<file path="config.mk">
export PLATFORM = asap7
export DESIGN_NAME = mult_arbiter_flat
export DESIGN_NICKNAME = d
export VERILOG_FILES = /design/src/rtl/mult_arb_pkg.sv /design/src/rtl/mult_arbiter_if.sv /design/src/rtl/mult_arbiter_rr_pick.sv /design/src/rtl/mult_arbiter.sv /design/src/flat_wrapper.sv
export SDC_FILE = /design/constraint.sdc
export NUM_CORES = 1
export LEC_CHECK = 0
export BUFFER_PORTS_ARGS = -buffer_cell BUFx4_ASAP7_75t_R
export CAP_MARGIN = 5
export CORE_ASPECT_RATIO = 2
export CORE_MARGIN = 1
export CORE_UTILIZATION = 50
export CORNER = BC
export CTS_BUF_LIST = BUFx4_ASAP7_75t_R BUFx8_ASAP7_75t_R BUFx16f_ASAP7_75t_R
export DETAILED_ROUTE_END_ITERATION = 16
export GPL_TIMING_DRIVEN = 0
export HOLD_SLACK_MARGIN = 5.0
export PLACE_DENSITY = 0.82
export SKIP_LAST_GASP = 1
export SYNTH_ARGS = -nofsm -noshare
export SYNTH_HDL_FRONTEND = slang
export SYNTH_HIERARCHICAL = 1
export SYNTH_MINIMUM_KEEP_SIZE = 0
export SYNTH_SLANG_ARGS = --single-unit
</file>
<file path="constraint.sdc">
# times in ps, capacitances in fF
create_clock -name clk -period 320 [get_ports clk]
set_input_delay 32 -clock clk [delete_from_list [all_inputs] [get_ports clk]]
set_output_delay 32 -clock clk [all_outputs]
set_load 0.5 [all_outputs]
</file>
<file path="src/rtl/mult_arb_pkg.sv">
// Shared types and constants for the round-robin multiplier arbiter.
package mult_arb_pkg;

  localparam int unsigned DEF_NREQ    = 4;
  localparam int unsigned DEF_W       = 32;
  localparam int unsigned DEF_TIMEOUT = 15;

  typedef enum logic [1:0] {
    IDLE  = 2'd0,
    ISSUE = 2'd1,
    WAIT  = 2'd2,
    RESP  = 2'd3
  } state_e;

  // Width of a requester index; never below one bit.
  function automatic int unsigned idx_w(input int unsigned n);
    return (n > 1) ? $clog2(n) : 1;
  endfunction

endpackage

</file>
<file path="src/rtl/mult_arbiter_if.sv">
// Requester and multiplier bus of mult_arbiter; slave = arbiter side, master = clients/multiplier side.
interface mult_arbiter_if
  import mult_arb_pkg::*;
#(
  parameter int unsigned NREQ = DEF_NREQ,
  parameter int unsigned W    = DEF_W
);

  logic [NREQ-1:0]   req_valid;
  logic [NREQ*W-1:0] req_op0;
  logic [NREQ*W-1:0] req_op1;
  logic [NREQ-1:0]   req_ready;
  logic [NREQ-1:0]   rsp_valid;
  logic [W-1:0]      rsp_res;
  logic              rsp_err;
  logic              mul_oprdy;
  logic [W-1:0]      mul_op0;
  logic [W-1:0]      mul_op1;
  logic              mul_resrdy;
  logic [W-1:0]      mul_res;
  logic              busy;

  modport slave (
    input  req_valid, req_op0, req_op1, mul_resrdy, mul_res,
    output req_ready, rsp_valid, rsp_res, rsp_err, mul_oprdy, mul_op0, mul_op1, busy
  );

  modport master (
    output req_valid, req_op0, req_op1, mul_resrdy, mul_res,
    input  req_ready, rsp_valid, rsp_res, rsp_err, mul_oprdy, mul_op0, mul_op1, busy
  );

endinterface

</file>
<file path="src/rtl/mult_arbiter_rr_pick.sv">
// Combinational round-robin picker: first set request after ptr_i, wrapping modulo NREQ.
module mult_arbiter_rr_pick
  import mult_arb_pkg::*;
#(
  parameter  int unsigned NREQ = DEF_NREQ,
  localparam int unsigned IW   = idx_w(NREQ)
) (
  input  logic [NREQ-1:0] req_i,
  input  logic [IW-1:0]   ptr_i,
  output logic [NREQ-1:0] gnt_o,
  output logic [IW-1:0]   idx_o,
  output logic            any_o
);

  logic [IW-1:0] cand;

  // Walk ptr+1 .. ptr+NREQ so the last winner has lowest priority.
  always_comb begin
    gnt_o = '0;
    idx_o = '0;
    any_o = 1'b0;
    cand  = '0;
    for (int unsigned k = 1; k <= NREQ; k++) begin
      cand = IW'((32'(ptr_i) + k) % NREQ);
      if (!any_o && req_i[cand]) begin
        any_o       = 1'b1;
        idx_o       = cand;
        gnt_o[cand] = 1'b1;
      end
    end
  end

endmodule

</file>
<file path="src/rtl/mult_arbiter.sv">
// Round-robin sequencer sharing one multicycle multiplier among NREQ requesters.
// Optional WAIT abort enabled by defining MULT_ARB_TIMEOUT_EN.
module mult_arbiter
  import mult_arb_pkg::*;
#(
  parameter int unsigned NREQ    = DEF_NREQ,
  parameter int unsigned W       = DEF_W,
  parameter int unsigned TIMEOUT = DEF_TIMEOUT
) (
  input  logic           clk,
  input  logic           rst,
  mult_arbiter_if.slave  bus
);

  localparam int unsigned IW = idx_w(NREQ);

  if (NREQ < 2 || NREQ > 8 || TIMEOUT < 1) begin : g_bad_param
    $error("mult_arbiter: NREQ must be 2..8 and TIMEOUT at least 1");
  end

  state_e          state_q, state_d;
  logic [IW-1:0]   ptr_q, ptr_d;
  logic [IW-1:0]   owner_q, owner_d;
  logic [W-1:0]    op0_q, op0_d;
  logic [W-1:0]    op1_q, op1_d;
  logic [W-1:0]    res_q, res_d;
  logic            err_q, err_d;
  logic            tmo;

  logic [NREQ-1:0] pick_gnt;
  logic [IW-1:0]   pick_idx;
  logic            pick_any;
  logic [W-1:0]    sel_op0, sel_op1;
  logic [NREQ-1:0] owner_oh;

  mult_arbiter_rr_pick #(.NREQ(NREQ)) u_pick (
    .req_i (bus.req_valid),
    .ptr_i (ptr_q),
    .gnt_o (pick_gnt),
    .idx_o (pick_idx),
    .any_o (pick_any)
  );

  // Operand pair of the current winner.
  always_comb begin
    sel_op0 = '0;
    sel_op1 = '0;
    for (int unsigned i = 0; i < NREQ; i++) begin
      if (pick_idx == IW'(i)) begin
        sel_op0 = bus.req_op0[i*W +: W];
        sel_op1 = bus.req_op1[i*W +: W];
      end
    end
  end

`ifdef MULT_ARB_TIMEOUT_EN
  localparam int unsigned CW = $clog2(TIMEOUT + 1);

  logic [CW-1:0] cnt_q, cnt_d;

  // Counts completed WAIT cycles; cleared whenever the FSM is elsewhere.
  always_comb begin
    cnt_d = '0;
    if (state_q == WAIT) cnt_d = cnt_q + CW'(1);
  end

  always_ff @(posedge clk or posedge rst) begin
    if (rst) cnt_q <= '0;
    else     cnt_q <= cnt_d;
  end

  assign tmo = (state_q == WAIT) && (cnt_q == CW'(TIMEOUT - 1));
`else
  assign tmo = 1'b0;
`endif

  always_ff @(posedge clk or posedge rst) begin
    if (rst) state_q <= IDLE;
    else     state_q <= state_d;
  end

  always_ff @(posedge clk or posedge rst) begin
    if (rst) begin
      ptr_q   <= IW'(NREQ - 1);
      owner_q <= '0;
      op0_q   <= '0;
      op1_q   <= '0;
      res_q   <= '0;
      err_q   <= 1'b0;
    end else begin
      ptr_q   <= ptr_d;
      owner_q <= owner_d;
      op0_q   <= op0_d;
      op1_q   <= op1_d;
      res_q   <= res_d;
      err_q   <= err_d;
    end
  end

  // Next state and datapath captures.
  always_comb begin
    state_d = state_q;
    ptr_d   = ptr_q;
    owner_d = owner_q;
    op0_d   = op0_q;
    op1_d   = op1_q;
    res_d   = res_q;
    err_d   = err_q;
    unique case (state_q)
      IDLE: begin
        if (pick_any) begin
          state_d = ISSUE;
          ptr_d   = pick_idx;
          owner_d = pick_idx;
          op0_d   = sel_op0;
          op1_d   = sel_op1;
        end
      end
      ISSUE: state_d = WAIT;
      WAIT: begin
        if (bus.mul_resrdy) begin
          res_d   = bus.mul_res;
          err_d   = 1'b0;
          state_d = RESP;
        end else if (tmo) begin
          res_d   = '0;
          err_d   = 1'b1;
          state_d = RESP;
        end
      end
      RESP:    state_d = IDLE;
      default: state_d = IDLE;
    endcase
  end

  // Moore outputs from the state registers; req_ready is the only Mealy term.
  always_comb begin
    owner_oh          = '0;
    owner_oh[owner_q] = 1'b1;
    bus.req_ready     = '0;
    bus.rsp_valid     = '0;
    bus.rsp_err       = 1'b0;
    bus.mul_oprdy     = 1'b0;
    bus.busy          = 1'b1;
    bus.mul_op0       = op0_q;
    bus.mul_op1       = op1_q;
    bus.rsp_res       = res_q;
    unique case (state_q)
      IDLE: begin
        bus.req_ready = pick_gnt;
        bus.busy      = 1'b0;
      end
      ISSUE: bus.mul_oprdy = 1'b1;
      WAIT:  bus.busy      = 1'b1;
      RESP: begin
        bus.rsp_valid = owner_oh;
        bus.rsp_err   = err_q;
      end
      default: bus.busy = 1'b0;
    endcase
  end

endmodule
</file>
<file path="src/flat_wrapper.sv">
// flat-port wrapper written by rule: the top's interface ports become plain ports
module mult_arbiter_flat import mult_arb_pkg::*;
#(
  parameter int unsigned NREQ    = DEF_NREQ,
  parameter int unsigned W       = DEF_W,
  parameter int unsigned TIMEOUT = DEF_TIMEOUT
)
  (clk, rst, bus_req_valid, bus_req_op0, bus_req_op1, bus_mul_resrdy, bus_mul_res, bus_req_ready, bus_rsp_valid, bus_rsp_res, bus_rsp_err, bus_mul_oprdy, bus_mul_op0, bus_mul_op1, bus_busy);
  mult_arbiter_if #(.NREQ(NREQ), .W(W)) bus_i ();
  input  logic clk;
  input  logic rst;
  input wire logic [$bits(bus_i.req_valid)-1:0] bus_req_valid;
  input wire logic [$bits(bus_i.req_op0)-1:0] bus_req_op0;
  input wire logic [$bits(bus_i.req_op1)-1:0] bus_req_op1;
  input wire logic [$bits(bus_i.mul_resrdy)-1:0] bus_mul_resrdy;
  input wire logic [$bits(bus_i.mul_res)-1:0] bus_mul_res;
  output wire logic [$bits(bus_i.req_ready)-1:0] bus_req_ready;
  output wire logic [$bits(bus_i.rsp_valid)-1:0] bus_rsp_valid;
  output wire logic [$bits(bus_i.rsp_res)-1:0] bus_rsp_res;
  output wire logic [$bits(bus_i.rsp_err)-1:0] bus_rsp_err;
  output wire logic [$bits(bus_i.mul_oprdy)-1:0] bus_mul_oprdy;
  output wire logic [$bits(bus_i.mul_op0)-1:0] bus_mul_op0;
  output wire logic [$bits(bus_i.mul_op1)-1:0] bus_mul_op1;
  output wire logic [$bits(bus_i.busy)-1:0] bus_busy;
  assign bus_i.req_valid = bus_req_valid;
  assign bus_i.req_op0 = bus_req_op0;
  assign bus_i.req_op1 = bus_req_op1;
  assign bus_i.mul_resrdy = bus_mul_resrdy;
  assign bus_i.mul_res = bus_mul_res;
  assign bus_req_ready = bus_i.req_ready;
  assign bus_rsp_valid = bus_i.rsp_valid;
  assign bus_rsp_res = bus_i.rsp_res;
  assign bus_rsp_err = bus_i.rsp_err;
  assign bus_mul_oprdy = bus_i.mul_oprdy;
  assign bus_mul_op0 = bus_i.mul_op0;
  assign bus_mul_op1 = bus_i.mul_op1;
  assign bus_busy = bus_i.busy;
  mult_arbiter #(.NREQ(NREQ), .W(W), .TIMEOUT(TIMEOUT)) u_core (.clk(clk), .rst(rst), .bus(bus_i));
endmodule
</file>
==> results.toml, run 1 <==
[timing]
hold_viol_final = 0
slew_headroom_pct = 63.21
setup_viol = 0
fin_skew_ps = 2.990
fin_ws_ps = 57.46
grt_setup_unrepaired = "no"
fin_crit_sh_pct = 82.04
finalCriticalPeriod_ps = 262.5
drv_slew = 0
tightest_slew_ps = 117.7
fmax_mhz = 3809

[worst_setup_path]
worst_path_max_delay_cell = "DFFASRHQNx1"
crit_path_end_kind = "register"
path_buf_inv = 6
path_depth = 11
max_stage_delay_ps = 47
crit_family = "compound AO/OA/AOI/OAI gates"
required_ps = 349
reg2regPathDepth = 11
crit_type = "reg2reg"
path_cells = "INVx1, BUFx6f, INVx2, OA21x2, AO21x1, AO21x2, INVx2, BUFx3, BUFx3, AO211x2, AO31x2"
cp_max_fo = 10
arrival_ps = 292
cp-start-kind = "register"

[min_path]
hp-class = "in2async"

[cells_and_area]
nets = 1629
postLayoutCellArea_um2 = 179.0
final_cells = 1503
multiInputGateArea_um2 = 73.59
nFillCells = 1246
regArea_um2 = 38.67
final_layout_size_suffix_gt1_share_pct = 66.84
area_growth_pct = 41.84
antenna_cells = 0

[placement]
dp_hpwl_um = 3061
dp.cells = 1487
dp_worst_setup_slack_ps = 63.90
io_buffer_count = 398
place_congestion = 0.5784
placed_cell_area_um2 = 176.7

[floorplanning]
dieWidth_um = 13.23
core_um2 = 247.5
die_area_um2 = 323.8
io_pins = 402
rows = 82
initial_core_util_pct = 51.00
die_h_um = 24.47

[yosys]
synth_top_cell_area_share_pct = 30.64
synth_area_leaders = "DFFASRHQNx1 31%, AO211x2 24%, AND2x2 14%"
netlist_instances = 822
synth-seq-area-share_pct = 30.64
synth-seq-cells = 102
synthesis.area_um2 = 126.2
synthDistinctLibCells = 33
syn_avg_cell_area_um2 = 0.1535
ys_warn_count = 34
synth.largest_area_cell = "DFFASRHQNx1"

[global_route]
grt_pass1_vias = 9879
gr-total-overflow = 0
grt_pass1_wl_um = 5243
track_usage_pct = 13.18
grt_max_degree = 42

[clock_network]
clk_latency_ps = 43
clkTransAtPathRegs_ps = 15
postCtsSetupBuffers = 0
clockBufferDepth = 2
cts_resized = 0
cts_sinks = 102
numCtsBuffers = 9
hold_buffers = 0
cts_tree = "built"
htreeDepth = 3
cts_root_buf = "BUFx8"

[drt]
m4WireLength_um = 456
first_pass_iters = 4
vias = 9267
drtAntennaViolNets = 0
drt_iter0_markers = 59
drt-total-wl_um = 3488
drc = 0
routedWlPerCell_um = 2.321
wl_m3_um = 1690
viasPerCell = 6.166
m2_length_um = 988

[power_and_ir_drop]
total_power_mw = 4.150
ir_drop_v = 0.01367
power.density_mw_per_mm2 = 23180
p_leak_nw = 94.27

[run_status]
outcome = "completed"

[job]
cap_viol_max_count = 0
==> layer usage <==
metal  track usage [%]  share of wire (%)
M4               7.462                 13
M6                   0                  0
M2               21.54                 28
M3               27.53                 48
M7                   0                  0
M5               8.407                 10
==> cells in the final DEF (no fill, tap or decap), types with 3 or more instances in the layout <==
master,netlist,final
AND2x2,197,197
AND3x1,5,5
AND4x1,33,33
AO211x2,128,128
AO21x1,5,5
AO31x2,64,64
AOI21x1,37,37
BUFx12f,5,5
BUFx2,43,43
BUFx3,20,20
BUFx4,0,400
BUFx4f,4,4
BUFx6f,5,5
BUFx8,0,10
DFFASRHQNx1,102,102
INVx1,144,143
INVx2,3,4
NAND2x1,3,3
OA21x2,3,3
OR4x1,3,3
TIEHIx1,1,102
==> worst paths after layout <==
kind	startpoint	endpoint	slack, ps
setup reg to reg	u_core/ptr_q[1]$_DFFE_PP1P_	u_core/bus.mul_op0[18]$_DFFE_PP0P_	57
min in group clk	bus_req_op0[10]	u_core/bus.mul_op0[10]$_DFFE_PP0P_	21
hold / removal	rst	u_core/bus.rsp_res[25]$_DFFE_PP0P_	15
max in group asynchronous	rst	u_core/ptr_q[1]$_DFFE_PP1P_	215
hold reg to reg	u_core/bus.rsp_res[25]$_DFFE_PP0P_	u_core/bus.rsp_res[25]$_DFFE_PP0P_	39
setup / recovery	u_core/ptr_q[1]$_DFFE_PP1P_	u_core/bus.mul_op0[18]$_DFFE_PP0P_	57
==> synth_stat cells <==
library cell  instances
OAI22x1               1
INVx2                 3
AO21x2                1
TIELOx1               1
OA211x2               1
NAND2x2               1
BUFx3                20
AO31x2               64
AOI21x1              37
XOR2x2                1
BUFx12f               5
NOR2x1                1
OR4x1                 3
OR3x1                 2
AND3x1                5
BUFx4f                4
OAI21x1               1
AO22x1                2
AND2x2              197
NAND3x2               1
AO32x1                2
TIEHIx1               1
OA21x2                3
AND4x1               33
OR2x2                 1
DFFASRHQNx1         102
BUFx6f                5
NAND2x1               3
INVx1               144
AO21x1                5
BUFx2                43
AO211x2             128
AOI221x1              1
==> worst register-to-register path: cells and delay by family, from the launching register on <==
kind	cells	stage delay [ps]
AO/OA/AOI/OAI	5	101
buffers and inverters	6	101
flip-flops	1	47
==> area by class of cell <==
class                      instances  share of cell area (%)
multi-input combinational        494                   41.11
timing repair buffer             400                   23.05
sequential                       102                   21.60
buffer                            77                   4.129
inverter                         147                   3.624
tap                              164                   2.671
tie                              103                   2.517
clock buffer                      12                   1.091
clock inverter                     4                  0.2118
==> registers in the layout, summed over array words and instances (netlist names) <==
| name | flops |
|---|---|
| u_core/bus.mul_op0 | 32 |
| u_core/bus.mul_op1 | 32 |
| u_core/bus.rsp_res | 32 |
| u_core/owner_q | 2 |
| u_core/ptr_q | 2 |
| u_core/state_q | 2 |
==> cell families after synthesis <==
family          Yosys count  share of synthesized area (%)
compound gates          246                          40.43
xor+xnor                  1                         0.1271
buf+inv                 224                          10.99
flops                   102                          30.64
other cells               2                        0.06932
simple gates            247                          17.74
==> per-stage QoR <==
stage | TNS (ps) | utilization [%] | hold WS [ps]
after floorplan | 0 | - | 38.07
after global placement | -142.5 | 71.13 | 39.07
after detailed placement | 0 | 71.39 | 39.39
after CTS | 0 | 72.33 | 14.96
after global routing | 0 | 72.33 | 15.04
final | 0 | 72.33 | 15.04
==> power by group <==
group | total, mW | switching, mW | internal [mW]
logic | 2.85 | 1.25 | 1.60
registers | 0.962 | 0.119 | 0.843
clock network | 0.340 | 0.175 | 0.165
total | 4.15 | 1.54 | 2.61
No activity file was read; power rests on OpenSTA's default activity.
==> run 2, diff against run 1 <==
--- a/config.mk
+++ b/config.mk
@@ -5,6 +5,7 @@
 export SDC_FILE = /design/constraint.sdc
 export NUM_CORES = 1
 export LEC_CHECK = 0
+export ABC_AREA = 1
 export BUFFER_PORTS_ARGS = -buffer_cell BUFx4_ASAP7_75t_R
 export CAP_MARGIN = 5
 export CORE_ASPECT_RATIO = 2
==> constraint.sdc (replaced) <==
# times in ps, capacitances in fF
create_clock -name clk -period 250 [get_ports clk]
set_input_delay 25 -clock clk [delete_from_list [all_inputs] [get_ports clk]]
set_output_delay 25 -clock clk [all_outputs]
set_load 0.5 [all_outputs]
==> run 2 against run 1 <==
  * The run now ends with negative setup slack unresolved
  * Setup slack worse by 130 ps
  * Register-to-register slack worse by 130 ps
  * Hold slack worse by 5.9 ps
  * Die area is 2.5% lower
==> results.toml, run 2 <==
[yosys]
synth-seq-cells = 102
synth_top_cell_area_share_pct = 31.55
synthDistinctLibCells = 26
ys_warn_count = 34
synth_area_leaders = "DFFASRHQNx1 32%, NAND2x1 13%, NOR2x1 10%"
synth.largest_area_cell = "DFFASRHQNx1"
netlist_instances = 1019
async_reset_ff_share_pct = 100.0
synthesis.area_um2 = 122.6
synth-seq-area-share_pct = 31.55
yosys-top-cells-count = "183 x NAND2x1, 173 x INVx1, 144 x NOR2x1, 102 x DFFASRHQNx1, 91 x OA21x2"
syn_avg_cell_area_um2 = 0.1203
yosysMostFrequentCell = "NAND2x1"
synthFlopType = "DFFASRHQNx1"

[min_path]
hp-class = "in2reg"
hold-path-endpoint = "u_core/bus.mul_op0[7]$_DFFE_PP0P_"
hold_depth = 5
worstHoldStart = "bus_req_op0[7]"

[cells_and_area]
layout_commonest_cell = "BUFx4"
mostFrequentLayoutCells = "400 x BUFx4, 169 x INVx1, 156 x NAND2x1"
nets = 1910
utilization_pct = 77.86
area_growth_pct = 53.04
final_layout_size_suffix_gt1_share_pct = 43.52
antenna_cells = 0
postLayoutCellArea_um2 = 187.6

[worst_setup_path]
r2r-end = "u_core/bus.mul_op0[24]$_DFFE_PP0P_"
cp-start-kind = "register"
arrival_ps = 348
rr_startpoint = "u_core/ptr_q[0]$_DFFE_PP1P_"
cp_max_fo = 10
crit_path_end_kind = "register"
required_ps = 280
rrSetupSlack_ps = -68
crit_type = "reg2reg"
reg2regPathDepth = 16

[placement]
placed_cell_area_um2 = 174.3
place_congestion = 0.5736
io_buffer_count = 400
dp_worst_setup_slack_ps = -75.20
dp_hpwl_um = 3192

[clock_network]
htreeDepth = 3
clk_latency_ps = 45
numCtsBuffers = 9
cts_root_buf = "BUFx8"
cts_tree = "built"
clockBufferDepth = 2
clkTransAtPathRegs_ps = 16
cts_sinks = 102

[timing]
tightest_slew_ps = 68.06
fin_ws_ps = -68.12
drv_slew = 0
finalCriticalPeriod_ps = 318.1
grt_setup_unrepaired = "yes"
fin_crit_sh_pct = 127.2
setup_viol = 72
hold_viol_final = 0
slew_headroom_pct = 78.73
fin_skew_ps = 3.076
fmax_mhz = 3144

[run_status]
outcome = "finished, violations left"
violations = "negative setup slack"

[global_route]
gr-total-overflow = 0
grt_pass1_vias = 10700
track_usage_pct = 15.05
grt_max_degree = 39
grt_pass1_wl_um = 5798

[drt]
drtAntennaViolNets = 0
viasPerCell = 6.150
vias = 10960
first_pass_iters = 4
drt-total-wl_um = 3971
drc = 0
drt_iter0_markers = 142
routedWlPerCell_um = 2.228

[floorplanning]
rows = 81
io_pins = 402
die_h_um = 24.14
die_area_um2 = 315.6
initial_core_util_pct = 50.88
dieWidth_um = 13.07
core_um2 = 240.9

[job]
cap_viol_max_count = 0
## run 2: area by class of cell
type | instances | area [µm²]
clock buffers | 9 | 1.575
flip-flops and latches | 102 | 38.67
well taps | 162 | 4.724
fillers | 1244 | 53.33
multi-input cells | 671 | 70.65
plain buffers | 67 | 9.156
repair buffers | 484 | 49.51
inverters | 177 | 7.902
tie cells | 103 | 4.505
clock inverters | 7 | 0.8894
## run 2: layer usage
layer	global-route usage [%]	routed length, µm
M7	0	10
M6	0	0
M5	8.814	349
M4	7.967	529
M3	30.54	1954
M2	26.85	1127
## run 2: how the worst max path moves through the flow
stage                           startpoint                            endpoint  cells past startpoint
2_1_floorplan  u_core/ptr_q[1]$_DFFE_PP1P_  u_core/bus.mul_op0[12]$_DFFE_PP0P_                     16
6_report       u_core/ptr_q[0]$_DFFE_PP1P_  u_core/bus.mul_op0[24]$_DFFE_PP0P_                     16
5_1_grt        u_core/ptr_q[0]$_DFFE_PP1P_  u_core/bus.mul_op0[24]$_DFFE_PP0P_                     18
3_5_place_dp   u_core/ptr_q[1]$_DFFE_PP1P_  u_core/bus.mul_op0[24]$_DFFE_PP0P_                     16
4_1_cts        u_core/ptr_q[0]$_DFFE_PP1P_  u_core/bus.mul_op0[26]$_DFFE_PP0P_                     16
3_3_place_gp   u_core/ptr_q[1]$_DFFE_PP1P_  u_core/bus.mul_op0[23]$_DFFE_PP0P_                     16
## run 2: worst max-delay path, stage by stage (launching register included)
cell	delay, ps
DFFASRHQNx1	43
INVx2	14
BUFx3	15
XNOR2x2	29
AOI21x1	18
NOR2x2	19
NAND2x2	16
NOR2x1	10
OAI21x1	11
NAND2x1	11
BUFx6f	17
INVx3	12
BUFx12f	16
BUFx6f	18
AND3x1	20
NOR2x1	11
AOI21x1	10
## run 2: cells by family after synthesis
logic type | count (synthesis) | synth area share, %
xor gates and xnor gates | 2 | 0.2736
other | 2 | 0.07137
DFF | 102 | 31.55
and+or+nand+nor | 488 | 40.13
buffers and inverters | 244 | 12.03
AOI/OAI and AO/OA | 181 | 15.95
## run 2: stage by stage
stage	instances	hold WS [ps]	TNS [ps]
3_5_place_dp	1685	30.10	-4363
4_1_cts	1766	8.252	-3573
5_1_grt	1782	6.773	-4565
6_report	1782	9.163	-4097
2_1_floorplan	1120	28.72	-2691
3_3_place_gp	1682	46.56	-4247
## run 2: timing repair
| action | 4_1_cts | 5_1_grt |
|---|---|---|
| setup buffers | 21 | 14 |
| gates cloned | 3 | 3 |
| resized for setup | 30 | 58 |
| pin swaps | 11 | 71 |
| hold buffers | 41 | 0 |
| setup endpoints to repair | 72 | 72 |
| hold endpoints to repair | 62 | 0 |
Power of run 2 is left out: the tool's default activity adds up to more than one toggle a clock period on the data nets, which glitch-free logic cannot reach.
